$ cat src/rtl/stopwatch_counter.sv
// stopwatch_counter: debounced start/clear buttons drive a 0..9999 tick counter for the display stage.
// Latency: a press acts DEBOUNCE_CYCLES+3 edges after the raw level rises; number is registered with count.
// Backpressure: none; this is a free-running source and the display stage samples number every cycle.
//
// Ports:
//   clk        system clock, all logic on posedge
//   rst        synchronous active-high reset, highest priority
//   btn_start  raw start/pause pushbutton (high = pressed)
//   btn_clear  raw clear pushbutton (high = pressed)
//   btn_lap    raw lap pushbutton, present only with STOPWATCH_LAP_EN
//   number     current count 0..9999 (frozen while a lap hold is active)
//   running    high while in RUN
//   wrap       one-cycle pulse when the count rolls 9999 -> 0
//
// Optional feature macro: STOPWATCH_LAP_EN (lap hold of the displayed number).

// stopwatch_debounce: two-flop synchroniser + stability counter + rising-edge press pulse.
// Latency: level follows the raw input DEBOUNCE_CYCLES+2 edges after it settles; pulse one cycle later.
// Backpressure: none; o_press is a single-cycle strobe.
module stopwatch_debounce #(
  parameter int DEBOUNCE_CYCLES = 1_000_000
) (
  input  logic clk,
  input  logic rst,
  input  logic i_raw,
  output logic o_press
);

  // Counter only has to reach DEBOUNCE_CYCLES-1 before the level is accepted.
  localparam int CW = $clog2(DEBOUNCE_CYCLES);

  logic [1:0]    r_sync;
  logic [CW-1:0] r_cnt;
  logic          r_level;
  logic          r_level_prev;
  logic          w_s;

  assign w_s = r_sync[1];

  always_ff @(posedge clk) begin
    if (rst) begin
      r_sync       <= 2'b00;
      r_cnt        <= '0;
      r_level      <= 1'b0;
      r_level_prev <= 1'b0;
    end else begin
      r_sync       <= {r_sync[0], i_raw};
      r_level_prev <= r_level;
      if (w_s == r_level) begin
        r_cnt <= '0;
      end else if (r_cnt == CW'(DEBOUNCE_CYCLES - 1)) begin
        // This is the DEBOUNCE_CYCLES-th consecutive differing sample.
        r_level <= w_s;
        r_cnt   <= '0;
      end else begin
        r_cnt <= r_cnt + CW'(1);
      end
    end
  end

  assign o_press = r_level & ~r_level_prev;

endmodule

module stopwatch_counter #(
  parameter int CLK_HZ          = 100_000_000,
  parameter int TICK_HZ         = 100,
  parameter int DEBOUNCE_CYCLES = 1_000_000
) (
  input  logic        clk,
  input  logic        rst,
  input  logic        btn_start,
  input  logic        btn_clear,
`ifdef STOPWATCH_LAP_EN
  input  logic        btn_lap,
`endif
  output logic [13:0] number,
  output logic        running,
  output logic        wrap
);

  localparam int TICK_DIV = CLK_HZ / TICK_HZ;
  localparam int PW       = $clog2(TICK_DIV);

  typedef enum logic [1:0] {
    S_IDLE  = 2'd0,
    S_RUN   = 2'd1,
    S_PAUSE = 2'd2
  } state_t;

  state_t      r_state;
  state_t      w_state_next;
  logic        r_running;
  logic [PW-1:0] r_presc;
  logic [PW-1:0] w_presc_next;
  logic [13:0] r_count;
  logic [13:0] w_count_next;
  logic        r_wrap;
  logic        w_wrap_next;
  logic        w_tick;
  logic        w_start_p;
  logic        w_clear_p;

  stopwatch_debounce #(.DEBOUNCE_CYCLES(DEBOUNCE_CYCLES)) u_db_start (
    .clk     (clk),
    .rst     (rst),
    .i_raw   (btn_start),
    .o_press (w_start_p)
  );

  stopwatch_debounce #(.DEBOUNCE_CYCLES(DEBOUNCE_CYCLES)) u_db_clear (
    .clk     (clk),
    .rst     (rst),
    .i_raw   (btn_clear),
    .o_press (w_clear_p)
  );

  // State register; running is registered from the next state so it
  // changes on the same edge as the state itself.
  always_ff @(posedge clk) begin
    if (rst) begin
      r_state   <= S_IDLE;
      r_running <= 1'b0;
    end else begin
      r_state   <= w_state_next;
      r_running <= (w_state_next == S_RUN);
    end
  end

  // Next state: clear beats start when both pulse together.
  always_comb begin
    w_state_next = r_state;
    if (w_clear_p) begin
      w_state_next = S_IDLE;
    end else if (w_start_p) begin
      case (r_state)
        S_IDLE:  w_state_next = S_RUN;
        S_RUN:   w_state_next = S_PAUSE;
        S_PAUSE: w_state_next = S_RUN;
        default: w_state_next = S_IDLE;
      endcase
    end
  end

  // Prescaler/count advance is keyed on the current state only, so a start
  // pulse landing on a tick edge still applies that tick's increment.
  assign w_tick = (r_state == S_RUN) && (r_presc == PW'(TICK_DIV - 1));

  always_comb begin
    w_presc_next = r_presc;
    w_count_next = r_count;
    w_wrap_next  = 1'b0;
    if (w_clear_p) begin
      w_presc_next = '0;
      w_count_next = 14'd0;
    end else if (r_state == S_RUN) begin
      if (w_tick) begin
        w_presc_next = '0;
        if (r_count == 14'd9999) begin
          w_count_next = 14'd0;
          w_wrap_next  = 1'b1;
        end else begin
          w_count_next = r_count + 14'd1;
        end
      end else begin
        w_presc_next = r_presc + PW'(1);
      end
    end
  end

  always_ff @(posedge clk) begin
    if (rst) begin
      r_presc <= '0;
      r_count <= 14'd0;
      r_wrap  <= 1'b0;
    end else begin
      r_presc <= w_presc_next;
      r_count <= w_count_next;
      r_wrap  <= w_wrap_next;
    end
  end

`ifdef STOPWATCH_LAP_EN
  logic        w_lap_p;
  logic        r_hold;
  logic        w_hold_next;
  logic [13:0] r_number;
  logic [13:0] w_number_next;

  stopwatch_debounce #(.DEBOUNCE_CYCLES(DEBOUNCE_CYCLES)) u_db_lap (
    .clk     (clk),
    .rst     (rst),
    .i_raw   (btn_lap),
    .o_press (w_lap_p)
  );

  // While unheld r_number mirrors r_count, so keeping r_number on the edge
  // that sets the hold freezes the count value present on that edge.
  always_comb begin
    w_hold_next = r_hold;
    if (w_clear_p) begin
      w_hold_next = 1'b0;
    end else if (w_lap_p && (r_state == S_RUN)) begin
      w_hold_next = ~r_hold;
    end
    w_number_next = w_hold_next ? r_number : w_count_next;
  end

  always_ff @(posedge clk) begin
    if (rst) begin
      r_hold   <= 1'b0;
      r_number <= 14'd0;
    end else begin
      r_hold   <= w_hold_next;
      r_number <= w_number_next;
    end
  end

  assign number = r_number;
`else
  assign number = r_count;
`endif

  assign running = r_running;
  assign wrap    = r_wrap;

endmodule

$ cat config.mk
export PLATFORM = ihp-sg13g2
export DESIGN_NAME = stopwatch_counter
export DESIGN_NICKNAME = d
export VERILOG_FILES = /design/src/rtl/stopwatch_counter.sv
export SDC_FILE = /design/constraint.sdc
export NUM_CORES = 1
export LEC_CHECK = 0
export BUFFER_PORTS_ARGS = -buffer_cell sg13g2_buf_2
export CORE_UTILIZATION = 55
export DETAILED_ROUTE_END_ITERATION = 7
export HOLD_SLACK_MARGIN = 0.06
export PLACE_DENSITY = 0.85
export SLEW_MARGIN = 25
export SYNTH_ARGS = -nofsm -noshare
export SYNTH_HDL_FRONTEND = slang
export SYNTH_SLANG_ARGS = --single-unit
export TNS_END_PERCENT = 100
$ cat constraint.sdc
create_clock -name clk -period 3.6 [get_ports clk]
set_input_delay 0.18 -clock clk [delete_from_list [all_inputs] [get_ports clk]]
set_output_delay 0.18 -clock clk [all_outputs]
set_load 0.02 [all_outputs]
=== After elaboration in Yosys (flattened, before gate mapping) ===
Index checks and enable logic that the tools add are counted.

* Input bits: 4
* Word-level logic and storage cells: 50
* Flip-flop bits (word level): 86

* Muxes and demuxes: 6
* Reductions and logical operators: 10
* Equal/unequal tests: 9
* Bitwise logic cells: 8
* Add/sub/neg operators: 4

{| class="wikitable"
|+ Operator list
! kind !! number
|-
| adder 20 x 1 -> 20 bit (second input constant) || 3
|-
| equality test 20 bit (second input constant) || 3
|-
| two-way mux 20 bit || 1
|-
| adder 14 x 1 -> 14 bit (second input constant) || 1
|-
| equality test 14 bit (second input constant) || 1
|-
| two-way mux 14 bit || 1
|-
| NOT 1 bit || 6
|-
| AND reduction 2 bit || 3
|-
| OR reduction 3 bit || 2
|-
| equality test 2 x 1 -> 1 bit (second input constant) || 2
|-
| two-way mux 2 bit || 2
|-
| one-hot mux 2 bit (2 select lines) || 1
|-
| OR reduction 2 bit || 2
|-
| OR reduction 4 bit || 1
|-
| bitwise AND 1 bit || 2
|-
| equality test 1 bit || 2
|-
| equality test 2 bit (second input constant) || 1
|-
| logical NOT 2 bit || 1
|-
| logical AND 1 bit || 1
|-
| two-way mux 1 bit || 1
|}

=== Longest topological paths before layout ===
Gate-level depths: netlist (run 1).

* Word-level depth: 6
* Mapped depth: 9

=== Hierarchy ===
A second synthesis (run 1) with hierarchy kept.

* Cells, all modules: 460
* Area total of the unflattened synthesis: 8034.2 um^2

{| class="wikitable"
|+ By module, submodules not included
! module !! area an instance (um^2) !! times used !! cells each !! sequential area each (um^2)
|-
| stopwatch_debounce || 2170.0 || 2 || 120 || 1175.7
|-
| stopwatch_counter || 3694.1 || 1 || 220 || 1861.6
|}

=== Worst setup path after synthesis (run 1) ===
OpenSTA, ideal clock, no wires.

* Kind: reg2reg
* Start point: register r_state[0]
* End point: register r_count[6] (netlist: number[6])
* Arrival: 1131 ps
* Required time: 3478 ps
* Setup slack: 2347 ps
* Stages on the path, launching flop included: 8
* Period minus slack after synthesis: 1253 ps
* Buffers on the path: 2
* Cell sequence: dfrbpq_1 > buf_8 > nand3b_1 > buf_4 > nor4_2 > nand4_1 > nor3_1 > mux2_1

* Longest elaborated chain between the ends: 3

{| class="wikitable"
|+ Ends and longest elaborated chain
! what !! line !! source
|-
| from (decl) || 91 || <nowiki>state_t r_state;</nowiki>
|-
| from (signal assigned) || 125 || <nowiki>r_state <= w_state_next;</nowiki>
|-
| equality test 2 x 1 -> 1 bit (*) || 147, 156 ||
|-
| logical AND 1 bit || 147 || <nowiki>assign w_tick = (r_state == S_RUN) && (r_presc == PW'(TICK_DIV - 1));</nowiki>
|-
| AND reduction 2 bit (no source line) (*) || -- ||
|-
| to (signal assigned) || 178 || <nowiki>r_count <= w_count_next;</nowiki>
|-
| to (decl) || 96 || <nowiki>logic [13:0] r_count;</nowiki>
|}

Every way passes the cells marked *; elsewhere a longest branch is shown, timed or not.
A chain may end at the register's enable or synchronous reset.

=== Worst setup path in the final report (run 1) ===
* Start point: register r_state[0]
* End point: register r_count[13] (netlist: number[13])

The elaborated chain is that of the path after synthesis.

==> impl_metrics.env, run 1 <==
export IMPL_status="finished with violations"
export IMPL_violations="max-fanout violations"
export IMPL_portBuffers=19
export IMPL_insertion_delay_ns=0.34
export IMPL_timing_setup_tns_ns=0
export IMPL_nWellTaps=0
export IMPL_synth_avg_cell_area_sq_um=17.7
export IMPL_fmax_mhz=612
export IMPL_fin_skew_ns=0.00844
export IMPL_hold_violations=0
export IMPL_grt_pass1_wl_microns=18600
export IMPL_die_h_microns=155
export IMPL_arrival_ns=1.85
export IMPL_first_pass_iters=4
export IMPL_gp_congestion=0.459
export IMPL_min_period_ns=1.64
export IMPL_grt_total_usage_pct=6.68
export IMPL_holdCritPathClass="register to register"
export IMPL_fin_area_sq_um=8980
export IMPL_initialDrtViolationCount=209
export IMPL_grt_pass1_vias=3141
export IMPL_clockRootBuffer="buf_4"
export IMPL_clk_pin_slew_worst_paths_ns=0.04
export IMPL_cts_tree="built"
export IMPL_tightest_slew_ns=0.395
export IMPL_post_cts_setup_buffers=0
export IMPL_slew_headroom_pct=84.3
export IMPL_whs_ns=0.258
export IMPL_cts_sinks=86
export IMPL_p_leak_nw=350
export IMPL_overflow=0
export IMPL_multiInputGateArea_sq_um=3320
export IMPL_viasPerCell=5.56
export IMPL_grt_max_degree=17
export IMPL_cts_buffer_depth=2
export IMPL_hpwlAfterDp_microns=8170
export IMPL_ir_worst_vdd_uv=5610
export IMPL_initial_core_util_pct=56.6
export IMPL_vias=3154
export IMPL_nets=563
export IMPL_dieArea_sq_um=24000
export IMPL_crit_type="register to register"
export IMPL_ys_ff_latch=86
export IMPL_crit_path_cell_trace="nand3b_1, nor4_2, nand3_1, buf_1, or3_1, a21oi_1"
export IMPL_cts_buffers=17
export IMPL_synthCells=446
export IMPL_pin_count=20
export IMPL_crit_path_max_fanout=8
export IMPL_core_area_sq_um=13900
export IMPL_synth_yosys_warnings=1
export IMPL_synthDistinctLibCells=32
export IMPL_fp_row_count=31
export IMPL_cpPeakStageDelay_ns=0.29
export IMPL_post_route_period_util_pct=45.4
export IMPL_drcViolationCount=0
export IMPL_fillers=677
export IMPL_antenna_found_initial=0
export IMPL_layout_common_cells="dfrbpq_1, tiehi, nor2_1"
export IMPL_avgRoutedWirePerCell_microns=19.3
export IMPL_cp_start_kind="register"
export IMPL_synth_area_sq_um=7890
export IMPL_cpMaxStageDelayCell="nor4_2"
export IMPL_placed_cell_area_sq_um=8490
export IMPL_antenna_cells=0
export IMPL_drv_fanout=1
export IMPL_drive_above_1_share_pct=7.58
export IMPL_maxCapViolCount=0
export IMPL_drv_slew=0
export IMPL_seqCellArea_sq_um=4210
export IMPL_worstPathRequired_ns=3.81
export IMPL_htreeDepth=4
export IMPL_crit_path_end_kind="register"
export IMPL_ant_nets=0
export IMPL_p_per_area_nw_per_um2=212
export IMPL_ys_seq_area_share_pct=53.4
export IMPL_die_width_microns=155
export IMPL_rsz0062_at_grt="no"
export IMPL_syn_to_final_growth_pct=13.9
export IMPL_drt_wl_total_microns=11000
export IMPL_finalSetupViolCount=0
[cells in the mapped netlist (all sizes together)]
cell type / number / area (sq um)
dfrbpq: 86 / 4210
nor2: 72 / 523
nand2: 31 / 225
xor2: 31 / 450
xnor2: 27 / 392
buf: 25 / 276
nand4: 24 / 261
nand3: 22 / 200
a21oi: 18 / 163
inv: 14 / 76.2
nor4: 13 / 185
nand2b: 12 / 109
o21ai: 10 / 90.7
and3: 9 / 114
nor2b: 9 / 81.6
nor3: 9 / 81.6
or3: 8 / 103
and4: 7 / 103
nand3b: 5 / 63.5
and2: 4 / 36.3
mux2: 4 / 74.4
or2: 2 / 18.1
or4: 2 / 29.0
a21o: 1 / 12.7
tiehi: 1 / 7.26
[per-layer routing]
metal / wire [microns] / up-vias / global-route usage, %
Metal1: - / 1716 / -
Metal2: 6520 / 1374 / 19.1
Metal3: 4150 / 64 / 8.88
Metal4: 304 / 0 / 0
Metal5: 0 / - / 0
[where the power goes]
part	switching [mW]	internal, mW
clock network	0.242	0.343
logic	0.0194	0.00627
registers	0.00106	1.29
[cell type report]
class | count | area share, %
clock inverter | 10 | 0.606
clock buffer | 17 | 4.36
sequential | 86 | 46.9
multi-input combinational | 320 | 36.9
timing repair buffer | 34 | 3.43
tie | 86 | 6.95
inverter | 14 | 0.848
[worst max-delay path: cells and delay by family, from the launching register on]
kind	cells	cell delay (ns)
compound gates	1	0.07
buf+inv	1	0.20
flops	1	0.24
simple gates	4	0.99
[logic make-up (layout without fill, tap and decap cells)]
family	Yosys count	count (layout)	share of synthesized area [%]
xor+xnor	58	58	10.7
mux	4	4	0.943
other cells	1	86	0.0920
compound gates	29	29	3.38
simple gates	229	229	27.0
buf+inv	39	75	4.46
flops	86	86	53.4
[timing repair]
action,in CTS,in global routing
hold endpoints to repair,4,0
hold buffers,3,0
gates resized for setup,0,0
endpoints found under the setup margin,0,0
[flip-flops by register name, indices dropped and copies added (netlist names)]
name / count
r_presc: 20
u_db_clear.r_cnt: 20
u_db_start.r_cnt: 20
number: 14
r_state: 2
u_db_clear.r_sync: 2
u_db_start.r_sync: 2
running: 1
u_db_clear.r_level: 1
u_db_clear.r_level_prev: 1
u_db_start.r_level: 1
u_db_start.r_level_prev: 1
wrap: 1
[final timing paths]
path / start / end / slack [ns] / cells after the start
min reg2reg: u_db_clear.r_sync[0] / u_db_clear.r_sync[1] / 0.26 / 1
max: r_state[0] / number[13] / 1.96 / 6
min: u_db_clear.r_sync[0] / u_db_clear.r_sync[1] / 0.26 / 1
max reg2reg: r_state[0] / number[13] / 1.96 / 6
[stage by stage]
step | setup WS (ns) | util (%) | instances | power [mW]
CTS | 1.97 | 64.4 | 567 | 1.92
detailed placement | 2.00 | 60.9 | 537 | 1.33
global placement | 2.08 | 60.9 | 537 | 1.33
finish | 1.96 | 64.4 | 567 | 1.91
global route | 1.75 | 64.4 | 567 | 1.96
floorplan | 2.35 | - | 531 | 1.33
Note: power is estimated with default switching activity, not from simulation.
==> run 2: changes to the inputs <==
==> constraint.sdc (replaced) <==
create_clock -name clk -period 1.6 [get_ports clk]
set_input_delay 0.08 -clock clk [delete_from_list [all_inputs] [get_ports clk]]
set_output_delay 0.08 -clock clk [all_outputs]
set_load 0.02 [all_outputs]
==> impl_metrics.env, run 2 (synthesis gave the netlist of run 1 again) <==
export IMPL_cts_resized=0
export IMPL_grt_max_degree=17
export IMPL_clk_pin_slew_worst_paths_ns=0.03
export IMPL_cts_tree="built"
export IMPL_worstPathRequired_ns=1.81
export IMPL_nWellTaps=0
export IMPL_whs_ns=0.259
export IMPL_vias=3171
export IMPL_p_leak_nw=340
export IMPL_first_pass_iters=4
export IMPL_violations="max-fanout violations"
export IMPL_pin_count=20
export IMPL_ant_nets=0
export IMPL_grt_pass1_vias=3227
export IMPL_min_period_ns=1.45
export IMPL_cts_buffer_depth=2
export IMPL_cts_sinks=86
export IMPL_holdCritPathClass="register to register"
export IMPL_cts_buffers=17
export IMPL_fin_skew_ns=0.00379
export IMPL_route_metal3_wl_microns=4210
export IMPL_portBuffers=19
export IMPL_ir_worst_vdd_uv=6450
export IMPL_routed_top_layer="Metal4"
export IMPL_crit_type="register to register"
export IMPL_reg_top3="r_presc (20), u_db_clear.r_cnt (20), u_db_start.r_cnt (20)"
export IMPL_rsz0062_at_grt="no"
export IMPL_drive_above_1_share_pct=7.48
export IMPL_viasPerCell=5.51
export IMPL_fp_row_count=31
export IMPL_routedLengthmetal2_microns=6250
export IMPL_p_per_area_nw_per_um2=474
export IMPL_nets=571
export IMPL_hold_violations=0
export IMPL_maxCapViolCount=0
export IMPL_drcViolationCount=0
export IMPL_die_h_microns=155
export IMPL_clockRootBuffer="buf_4"
export IMPL_overflow=0
export IMPL_initial_core_util_pct=56.6
export IMPL_gp_congestion=0.461
export IMPL_post_cts_setup_buffers=0
export IMPL_grt_total_usage_pct=6.56
export IMPL_initialDrtViolationCount=202
export IMPL_finalSetupViolCount=0
export IMPL_die_width_microns=155
export IMPL_crit_path_end_kind="register"
export IMPL_antenna_cells=0
export IMPL_syn_to_final_growth_pct=14.9
export IMPL_cp_start_kind="register"
export IMPL_r2r_slack_ns=0.15
export IMPL_hpwlAfterDp_microns=8070
export IMPL_post_route_period_util_pct=90.7
export IMPL_crit_path_max_fanout=6
export IMPL_wl_metal4_microns=198
export IMPL_htreeDepth=4
export IMPL_antenna_found_initial=0
export IMPL_dieArea_sq_um=24000
export IMPL_insertion_delay_ns=0.33
export IMPL_drt_wl_total_microns=10700
export IMPL_drv_fanout=1
export IMPL_core_area_sq_um=13900
export IMPL_timing_setup_tns_ns=0
export IMPL_tightest_slew_ns=0.411
export IMPL_drv_slew=0
export IMPL_grt_pass1_wl_microns=18500
export IMPL_avgRoutedWirePerCell_microns=18.5
export IMPL_slew_headroom_pct=83.6
export IMPL_status="finished with violations"
export IMPL_layout_common_cells="dfrbpq_1, tiehi, nor2_1"
export IMPL_fmax_mhz=689
export IMPL_arrival_ns=1.66
-- run 2: routing by layer --
metal   vias to the layer above  track usage [%]
Metal4                        0                0
Metal2                     1368             17.7
Metal1                     1743                -
Metal3                       60             9.55
Metal5                        -                0
-- run 2: metrics by stage --
step	util, %	std cells	instance area (sq um)	worst slack [ns]	power, mW
3_5_place_dp	61.2	543	8530	0.173	3.00
4_1_cts	65.0	575	9060	0.153	4.32
5_1_grt	65.0	575	9060	0.000878	4.42
6_report	65.0	575	9060	0.150	4.29
3_3_place_gp	61.2	543	8530	0.260	2.99
2_1_floorplan	-	531	8510	0.347	2.99
-- run 2: final timing paths --
| kind | from | to | cells after the start |
|---|---|---|---|
| hold / removal | u_db_clear.r_sync[0] | u_db_clear.r_sync[1] | 1 |
| setup reg to reg | r_presc[10] | number[6] | 5 |
| setup / recovery | r_presc[10] | number[6] | 5 |
| hold reg to reg | u_db_clear.r_sync[0] | u_db_clear.r_sync[1] | 1 |
-- run 2: where the power goes --
| group | total (mW) | switching, mW | internal, mW |
|---|---|---|---|
| clock network | 1.32 | 0.544 | 0.772 |
| logic | 0.0605 | 0.0441 | 0.0164 |
| registers | 2.91 | 0.00236 | 2.91 |
-- run 2: critical path, cell delays in order, from the launching register on --
cell and delay (ns):
dfrbpq_1 0.22, or3_2 0.20, nor4_2 0.20, nand4_1 0.29, nor3_1 0.22, mux2_1 0.21
-- run 2: final cells by class --
cell class,instances,area (sq um)
Fill cell,703,4890
Sequential cell,86,4210
Multi-Input combinational cell,320,3320
Tie cell,86,624
Clock buffer,17,392
Timing Repair Buffer,42,385
Inverter,14,76.2
Clock inverter,10,54.4
-- run 2: timing repair --
item                                   4_1_cts  5_1_grt
hold buffers                                 5        0
setup endpoints to repair                    0        0
endpoints found under the hold margin        7        0
==> run 3: changes to the inputs <==
--- a/config.mk
+++ b/config.mk
@@ -6,10 +6,11 @@
 export NUM_CORES = 1
 export LEC_CHECK = 0
 export BUFFER_PORTS_ARGS = -buffer_cell sg13g2_buf_2
-export CORE_UTILIZATION = 55
+export CORE_UTILIZATION = 60
 export DETAILED_ROUTE_END_ITERATION = 7
+export GPL_ROUTABILITY_DRIVEN = 0
 export HOLD_SLACK_MARGIN = 0.06
-export PLACE_DENSITY = 0.85
+export PLACE_DENSITY = 0.91
 export SLEW_MARGIN = 25
 export SYNTH_ARGS = -nofsm -noshare
 export SYNTH_HDL_FRONTEND = slang
==> impl_metrics.env, run 3 (synthesis gave the netlist of run 1 again) <==
export IMPL_drive_above_1_share_pct=8.06
export IMPL_post_route_period_util_pct=92.5
export IMPL_r2r_end="u_db_clear.r_cnt[8]"
export IMPL_finalSetupViolCount=0
export IMPL_cts_sinks=86
export IMPL_fillers=536
export IMPL_worstPathRequired_ns=1.81
export IMPL_htreeDepth=4
export IMPL_drt_wl_total_microns=11100
export IMPL_holdCritPathClass="register to register"
export IMPL_nWellTaps=0
export IMPL_route_metal3_wl_microns=4220
export IMPL_hold_violations=0
export IMPL_endpoint="u_db_clear.r_cnt[8]"
export IMPL_routedLengthmetal2_microns=6500
export IMPL_wl_metal4_microns=362
export IMPL_crit_type="register to register"
export IMPL_p_leak_nw=266
export IMPL_insertion_delay_ns=0.33
export IMPL_grt_max_degree=17
export IMPL_initial_core_util_pct=63.0
export IMPL_fp_row_count=29
export IMPL_portBuffers=19
export IMPL_overflow=0
export IMPL_layoutNonFillerInstCount=571
export IMPL_cts_tree="built"
export IMPL_timing_setup_tns_ns=0
export IMPL_clk_pin_slew_worst_paths_ns=0.03
export IMPL_cts_buffers=17
export IMPL_first_pass_iters=5
export IMPL_fmax_mhz=676
export IMPL_arrival_ns=1.69
export IMPL_drv_slew=0
export IMPL_drv_fanout=1
export IMPL_fin_skew_ns=0.00646
export IMPL_core_area_sq_um=12500
export IMPL_grt_pass1_vias=3118
export IMPL_ir_worst_vdd_uv=4170
export IMPL_initialDrtViolationCount=184
export IMPL_maxCapViolCount=0
export IMPL_drcViolationCount=0
export IMPL_whs_ns=0.259
export IMPL_hpwlAfterDp_microns=8190
export IMPL_crit_path_end_kind="register"
export IMPL_grt_total_usage_pct=7.19
export IMPL_min_period_ns=1.48
export IMPL_r2r_slack_ns=0.12
export IMPL_layout_common_cells="dfrbpq_1, tiehi, nor2_1"
export IMPL_antenna_found_initial=0
export IMPL_multiInputGateArea_sq_um=3330
export IMPL_slew_headroom_pct=85.1
export IMPL_nets=567
export IMPL_hp_start="u_db_clear.r_sync[0]"
export IMPL_antenna_cells=0
export IMPL_r2r_cells=6
export IMPL_dieArea_sq_um=22400
export IMPL_viasPerCell=5.60
export IMPL_post_cts_setup_buffers=0
export IMPL_crit_path_max_fanout=8
export IMPL_startpoint="u_db_clear.r_cnt[1]"
export IMPL_status="finished with violations"
export IMPL_avgRoutedWirePerCell_microns=19.4
export IMPL_grt_pass1_wl_microns=18600
export IMPL_placed_cells=539
export IMPL_vias=3197
export IMPL_reg_top3="r_presc (20), u_db_clear.r_cnt (20), u_db_start.r_cnt (20)"
export IMPL_seqCellArea_sq_um=4210
export IMPL_ant_nets=0
export IMPL_post_route_util_pct=72.2
export IMPL_die_width_microns=150
export IMPL_p_per_area_nw_per_um2=473
export IMPL_violations="max-fanout violations"
export IMPL_tightest_slew_ns=0.373
export IMPL_rsz0062_at_grt="no"
export IMPL_clockRootBuffer="buf_4"
export IMPL_r2r_start="u_db_clear.r_cnt[1]"
export IMPL_cts_buffer_depth=2
export IMPL_pin_count=20
export IMPL_die_h_microns=150
export IMPL_cp_start_kind="register"
export IMPL_syn_to_final_growth_pct=14.7
[run 3: cell types whose count changed in the layout (fill, tap and decap cells not counted), sizes merged]
cell	change
buf	-4
[run 3: power breakdown]
| part | switching (mW) | internal (mW) |
|---|---|---|
| Clock | 0.530 | 0.772 |
| Combinational | 0.0444 | 0.0166 |
| Sequential | 0.00244 | 2.91 |
| Total | 0.577 | 3.70 |
[run 3: layout make-up]
type	count	area share [%]
clock buffer	17	4.33
clock inverter	10	0.602
inverter	14	0.842
multi-input combinational	320	36.8
sequential	86	46.6
tie	86	6.90
timing repair buffer	38	3.97
[run 3: critical path: stages, from the launching register on]
cell and delay (ns):
dfrbpq_1 0.23, and4_1 0.23, nand3_1 0.19, nor4_2 0.26, or2_1 0.19, buf_1 0.19, nor2_1 0.07
[run 3: repair_timing]
item	4_1_cts	5_1_grt
gates resized for setup	0	1
hold buffers	5	0
endpoints found under the hold margin	4	0
endpoints found under the setup margin	0	13
[run 3: how the worst min path moves through the flow]
stage | slack [ns] | endpoint | cells after the start
detailed placement | 0.24 | u_db_clear.r_sync[0] | 2
CTS | 0.26 | u_db_clear.r_sync[1] | 1
global route | 0.27 | u_db_clear.r_sync[1] | 1
global placement | 0.23 | u_db_start.r_sync[0] | 2
finish | 0.26 | u_db_clear.r_sync[1] | 1
floorplan | 0.17 | u_db_clear.r_sync[0] | 1
[run 3: through the flow]
step	setup slack [ns]	cell area (sq um)	power (mW)
2_1_floorplan	0.347	8510	2.99
6_report	0.120	9050	4.28
5_1_grt	0.00792	9050	4.41
3_5_place_dp	0.0570	8510	2.99
4_1_cts	0.0404	9040	4.30
3_3_place_gp	0.265	8510	2.99
[run 3: per-layer routing]
layer,share of wire [%],vias to the layer above,GRT usage [%]
Metal2,59,1379,19.8
Metal1,-,1736,-
Metal4,3.3,0,0.0822
Metal3,38,82,10.0
Metal5,0,-,0
